File: src/rtl/shift_reg_4b.sv
// Four-bit universal shift register: hold, serial shift, rotate and parallel load,
// plus a saturating count of 0->1 transitions on q for switching-activity estimation.
module shift_reg_4b #(
    parameter int unsigned WIDTH = 4,
    parameter int unsigned CNT_W = 16
) (
    input  logic             clk,
    input  logic             rst_n,
    input  logic             enb,
    input  logic [1:0]       mode,
    input  logic             dir,
    input  logic             s_in,
    input  logic [WIDTH-1:0] d,
    output logic [WIDTH-1:0] q,
    output logic             s_out,
    output logic [CNT_W-1:0] rise_cnt
);

    typedef enum logic [1:0] {
        ModeHold   = 2'b00,
        ModeShift  = 2'b01,
        ModeRotate = 2'b10,
        ModeLoad   = 2'b11
    } mode_e;

    logic [WIDTH-1:0] q_q, q_d;
    logic             s_out_q, s_out_d;
    logic [CNT_W-1:0] cnt_q, cnt_d;

    logic [WIDTH-1:0] rises;
    logic [CNT_W:0]   pop;
    logic [CNT_W:0]   sum;

    always_comb begin
        q_d     = q_q;
        s_out_d = s_out_q;
        unique case (mode_e'(mode))
            ModeHold: begin
                q_d     = q_q;
                s_out_d = s_out_q;
            end
            ModeShift: begin
                if (dir) begin
                    q_d     = {q_q[WIDTH-2:0], s_in};
                    s_out_d = q_q[WIDTH-1];
                end else begin
                    q_d     = {s_in, q_q[WIDTH-1:1]};
                    s_out_d = q_q[0];
                end
            end
            ModeRotate: begin
                if (dir) begin
                    q_d     = {q_q[WIDTH-2:0], q_q[WIDTH-1]};
                    s_out_d = q_q[WIDTH-1];
                end else begin
                    q_d     = {q_q[0], q_q[WIDTH-1:1]};
                    s_out_d = q_q[0];
                end
            end
            ModeLoad: begin
                q_d     = d;
                s_out_d = 1'b0;
            end
        endcase
    end

    // The extra sum bit flags overflow; any overflow clamps to all-ones.
    always_comb begin
        rises = ~q_q & q_d;
        pop   = '0;
        for (int i = 0; i < WIDTH; i++) begin
            pop = pop + {{CNT_W{1'b0}}, rises[i]};
        end
        sum   = {1'b0, cnt_q} + pop;
        cnt_d = sum[CNT_W] ? {CNT_W{1'b1}} : sum[CNT_W-1:0];
    end

    always_ff @(posedge clk or negedge rst_n) begin
        if (!rst_n) begin
            q_q     <= '0;
            s_out_q <= 1'b0;
            cnt_q   <= '0;
        end else if (enb) begin
            q_q     <= q_d;
            s_out_q <= s_out_d;
            cnt_q   <= cnt_d;
        end
    end

    assign q        = q_q;
    assign s_out    = s_out_q;
    assign rise_cnt = cnt_q;

endmodule
File: config.mk
export PLATFORM = ihp-sg13g2
export DESIGN_NAME = shift_reg_4b
export DESIGN_NICKNAME = d
export VERILOG_FILES = /design/src/rtl/shift_reg_4b.sv
export SDC_FILE = /design/constraint.sdc
export NUM_CORES = 1
export LEC_CHECK = 0
export ABC_AREA = 0
export BUFFER_PORTS_ARGS = -buffer_cell sg13g2_buf_2
export CAP_MARGIN = 20
export CORE_MARGIN = 20
export CORE_UTILIZATION = 40
export CTS_BUF_LIST = sg13g2_buf_2
export DETAILED_ROUTE_END_ITERATION = 16
export PLACE_DENSITY = 0.68
export REMOVE_ABC_BUFFERS = 1
export SYNTH_ARGS = -nofsm -noshare
export SYNTH_HDL_FRONTEND = slang
export SYNTH_SLANG_ARGS = --single-unit
File: constraint.sdc
create_clock -name clk -period 3.3 [get_ports clk]
set_input_delay 0.66 -clock clk [delete_from_list [all_inputs] [get_ports clk]]
set_output_delay 0.66 -clock clk [all_outputs]
set_load 0.01 [all_outputs]
# == After elaboration in Yosys (flattened, before gate mapping) ==
# Index checks and enable logic that the tools add are counted.
# op_classes
n_addsub,4
multipliers,0
n_div,0
n_lt_le_gt_ge,0
eq_ne,3
n_shift,0
muxes,6
bitwise_logic,3
reduce_logical,3
# op_table
op,n
$add 16x4->17,1
$mux 16,1
$pmux 4 s4,1
$mux 4,2
$add 3x1->4,1
$and 4x4->4,1
$eq 2x2->1 const B,2
$not 4->4,1
$add 2x1->3,1
$add 1x1->2,1
$eq 2x1->1 const B,1
$logic_not 2->1,1
$pmux 1 s2,1
$reduce_and 2->1,1
$reduce_or 2->1,1
$mux 1,1
$not 1->1,1
# totals
register_bits,21
latch_bits,0
ram_bits,0
mem_bits_ro,0
input_bits,11
out_inout_bits,21
elab_cells,22
mem_count,0

# == Logic depth before layout (Yosys ltp) ==
# depth
ltp_word,8
mapped_depth,12
ltp_nobuf,8

# == Worst setup path before layout ==
# Ideal clock, no wire load.
# synth_timing
path_kind,input -> register
from,input port dir
to,register cnt_q[12] (netlist: rise_cnt[12])
setup_time_ns,0.122
arrival_ns,1.928
t_required_ns,3.178
setup_slack_ns,1.250
path_stages,10
path_buffers,2
cell_sequence,buf_16 -> mux2_2 -> nor2_2 -> o21ai_1 -> a221oi_1 -> o21ai_1 -> a221oi_1 -> buf_4 -> nor4_1 -> mux2_1
# synth_between
elab_chain_cells,8
word_cells_on_any_way,9
classes_between,add/sub (4); mux (4); bitwise (1)
# synth_rtl
element,line,rtl
"start, declared",11,"input logic dir,"
"$mux 4, on equally long branches","52, 43",
$pmux 4 s4 *,37,unique case (mode_e'(mode))
$and 4x4->4 *,69,rises = ~q_q & q_d;
$add 1x1->2,72,"pop = pop + {{CNT_W{1'b0}}, rises[i]};"
$add 2x1->3,72,
$add 3x1->4 *,72,
$add 16x4->17 *,74,"sum = {1'b0, cnt_q} + pop;"
$mux 16 *,75,cnt_d = sum[CNT_W] ? {CNT_W{1'b1}} : sum[CNT_W-1:0];
"end signal, assigned",86,cnt_q <= cnt_d;
"end, declared",28,"logic [CNT_W-1:0] cnt_q, cnt_d;"
# Every way passes the cells marked *; elsewhere a longest branch is shown, timed or not.
# A chain may end at the register's enable or synchronous reset.

# == Worst setup path in the final report ==
# layout_timing
from,input port mode[1]
to,register cnt_q[12] (netlist: rise_cnt[12])
# layout_between
elab_chain_cells,8
word_cells_on_any_way,11
classes_between,add/sub (4); eq/ne (3); mux (2); bitwise (1); reduce/logical (1)
# layout_rtl
element,line,rtl
"start, declared",10,"input logic [1:0] mode,"
$eq 2x2->1 (tied with other cells),37,
$pmux 4 s4 *,37,
$and 4x4->4 *,69,
$add 1x1->2,72,
$add 2x1->3,72,
$add 3x1->4 *,72,
$add 16x4->17 *,74,
$mux 16 *,75,
# Marked as above.

==> impl_metrics.env <==
export IMPL_hold_class="reg2reg"
export IMPL_synth_warnings=1
export IMPL_final_common_cell="buf_2"
export IMPL_ys_top_cells_by_area="dfrbpq_1, mux2_1, nand2_1"
export IMPL_leakage_nw=235.4
export IMPL_synthDistinctLibCells=27
export IMPL_cts_buffer_depth=2
export IMPL_vias=1263
export IMPL_path_cells="buf_2 -> buf_1 -> nor2b_1 -> nand3b_1 -> o21ai_1 -> a221oi_1 -> o21ai_1 -> a221oi_1 -> buf_1 -> nor4_1 -> mux2_1"
export IMPL_switching_share_pct=25.84
export IMPL_ff2ff_path_depth=9
export IMPL_synthXorXnorAreaFrac_pct=2.105
export IMPL_crit_fanout=8
export IMPL_holdPathStages=2
export IMPL_synth_simple_gate_area_share_pct=25.07
export IMPL_grt_max_degree=9
export IMPL_taps=0
export IMPL_hold_end="rise_cnt[4]"
export IMPL_drv_cap=0
export IMPL_grt_pass1_vias=1275
export IMPL_post_cts_resized=0
export IMPL_cts_tree="built"
export IMPL_yosys_register_bits=21
export IMPL_syn_inst=179
export IMPL_drv_fanout=0
export IMPL_cts_root_buf="buf_2"
export IMPL_routed_wl_um=4685
export IMPL_via_per_inst=5.820
export IMPL_clock_sinks=21
export IMPL_drt_iter0_drc=84
export IMPL_fin_skew_ps=8.229
export IMPL_seqCellArea_um2=1029
export IMPL_multi_input_area_um2=1452
export IMPL_yosysTopAreaCell="dfrbpq_1"
export IMPL_fillerInstances=407
export IMPL_rsz0062_at_grt="no"
export IMPL_synth_comb_area_leader="simple AND/OR/NAND/NOR gates"
export IMPL_synthesis_area_um2=2758
export IMPL_rows=21
export IMPL_rr_endpoint="rise_cnt[12]"
export IMPL_cts_buffers_inserted=5
export IMPL_hold_violations=0
export IMPL_wl_per_cell_um=21.59
export IMPL_drt_antenna_violating_nets=0
export IMPL_worstSetupPathType="in2reg"
export IMPL_required_ps=3390
export IMPL_cp_arrival_ps=2460
export IMPL_io_buffer_count=31
export IMPL_avgSynthCellArea_um2=15.41
export IMPL_dieHeight_um=123.0
export IMPL_worstHoldStart="rise_cnt[4]"
export IMPL_die_area_um2=15140
export IMPL_whs_ps=310.7
export IMPL_fin_crit_sh_pct=71.88
export IMPL_tns_ps=0
export IMPL_drive_gt1_share_pct=23.96
export IMPL_initial_core_util_pct=42.08
export IMPL_status="finished clean"
export IMPL_p_sw_mw=0.1883
export IMPL_cts_hold_buffers=0
export IMPL_max_slew_worst_pin_slew_ps=412.2
export IMPL_finalMaxSlewViolations=0
export IMPL_start_kind="input port"
export IMPL_clkTransAtPathRegs_ps=70
export IMPL_power_density_nw_per_um2=245.9
export IMPL_track_usage_pct=4.363
export IMPL_p_clk_share_pct=12.0
export IMPL_hpwl_um=3794
export IMPL_seq_area_frac_synth_pct=37.31
export IMPL_core_um2=6554
export IMPL_post_route_drc_count=0
export IMPL_cts_setup_buffers=0
export IMPL_worst_setup_path_end_kind="flip-flop"
export IMPL_synth_mux_area_share_pct=12.30
export IMPL_area_delta_synth_final_pct=7.434
export IMPL_synth_flop_cell="dfrbpq_1"
export IMPL_grt_overflow=0
export IMPL_fp_dieW_um=123.0
export IMPL_pin_count=32
export IMPL_reg2reg_from="q[2]"
export IMPL_cpMaxStageDelayCell="nor2b_1"
export IMPL_layout_common_cells="buf_2, nand2_1, dfrbpq_1"
export IMPL_min_period_ps=2372
export IMPL_diodes=0
export IMPL_regToRegSetupSlack_ps=1360
export IMPL_p_int_mw=0.5401
export IMPL_p_seq_share_pct=60.6
export IMPL_h_tree_depth=2
export IMPL_antenna_found_initial=0
export IMPL_clk_latency_ps=200
export IMPL_gp_congestion=0.4960
export IMPL_power_mw=0.7286
export IMPL_synth_top_area_share_pct=37.31
export IMPL_setup_viol=0
export IMPL_max_stage_delay_ps=210
export IMPL_max_slew_margin_rel_pct=83.56
export IMPL_ir_worst_vdd_mv=2.650
export IMPL_grt_pass1_wl_um=7718
export IMPL_fin_nets=227
export IMPL_pwr_share_comb_pct=27.4
export IMPL_first_pass_iters=4
export IMPL_clock_fmax_ghz=0.4215
export IMPL_synth_compound_area_share_pct=13.15
## logic make-up after synthesis
group,Yosys count
compound gates,36
mux,18
xor+xnor,4
buf+inv,24
simple gates,76
flops,21
## worst max-delay path by stage
stage                     startpoint      endpoint  slack [ps]  cells past startpoint
after detailed placement     mode[1]  rise_cnt[12]         720                     11
final                        mode[1]  rise_cnt[12]         930                     11
after floorplan                  dir   rise_cnt[8]         790                      8
after CTS                    mode[1]  rise_cnt[12]         940                     11
after global routing         mode[1]  rise_cnt[12]         780                     11
after global placement       mode[1]  rise_cnt[12]         810                     11
## power by group through the flow
stage               sequential [mW]  clock [mW]  combinational (mW)
floorplan                     0.450           0               0.122
global placement              0.447           0               0.202
detailed placement            0.449           0               0.201
CTS                           0.442      0.0893               0.202
global route                  0.448      0.0987               0.221
finish                        0.441      0.0874               0.200
## state kept, by name, summed over array words and instances (netlist names)
signal	cells
s_out	1
q	4
rise_cnt	16
## area by class of cell
| class | instances | share of cell area [%] |
|---|---|---|
| clock buffer | 5 | 1.531 |
| clock inverter | 3 | 0.5511 |
| inverter | 15 | 2.756 |
| multi-input combinational | 134 | 48.99 |
| sequential | 21 | 34.72 |
| timing repair buffer | 39 | 11.45 |
## stage by stage
stage               cells  util (%)  area [um2]  worst slack, ps
floorplan             170         -        2562            792.4
global placement      209     44.27        2901            812.6
detailed placement    209     44.27        2901            721.4
CTS                   217     45.21        2963            943.0
global route          217     45.21        2963            775.9
finish                217     45.21        2963            927.8
## layer usage
layer / up-vias / wire [um] / GRT usage [%]
Metal2: 543 / 2750 / 11.96
Metal4: 0 / 59 / 0
Metal5: - / 0 / 0
Metal1: 705 / - / -
Metal3: 15 / 1875 / 6.230
## synthesized netlist by cell type (all sizes together), types with 6 or more instances
cell type	count
o21ai	17
mux2	18
nand2	22
a21oi	8
dfrbpq	21
nand3b	6
nand3	9
nor2b	7
a22oi	6
inv	15
buf	9
nor2	15
## critical path, delay by kind of cell
family,cells,cell delay (ps)
AO/OA/AOI/OAI,4,640
AND/OR/NAND/NOR,3,510
buffers and inverters,3,450
multiplexers,1,200
(Power assumes the default switching activity.)
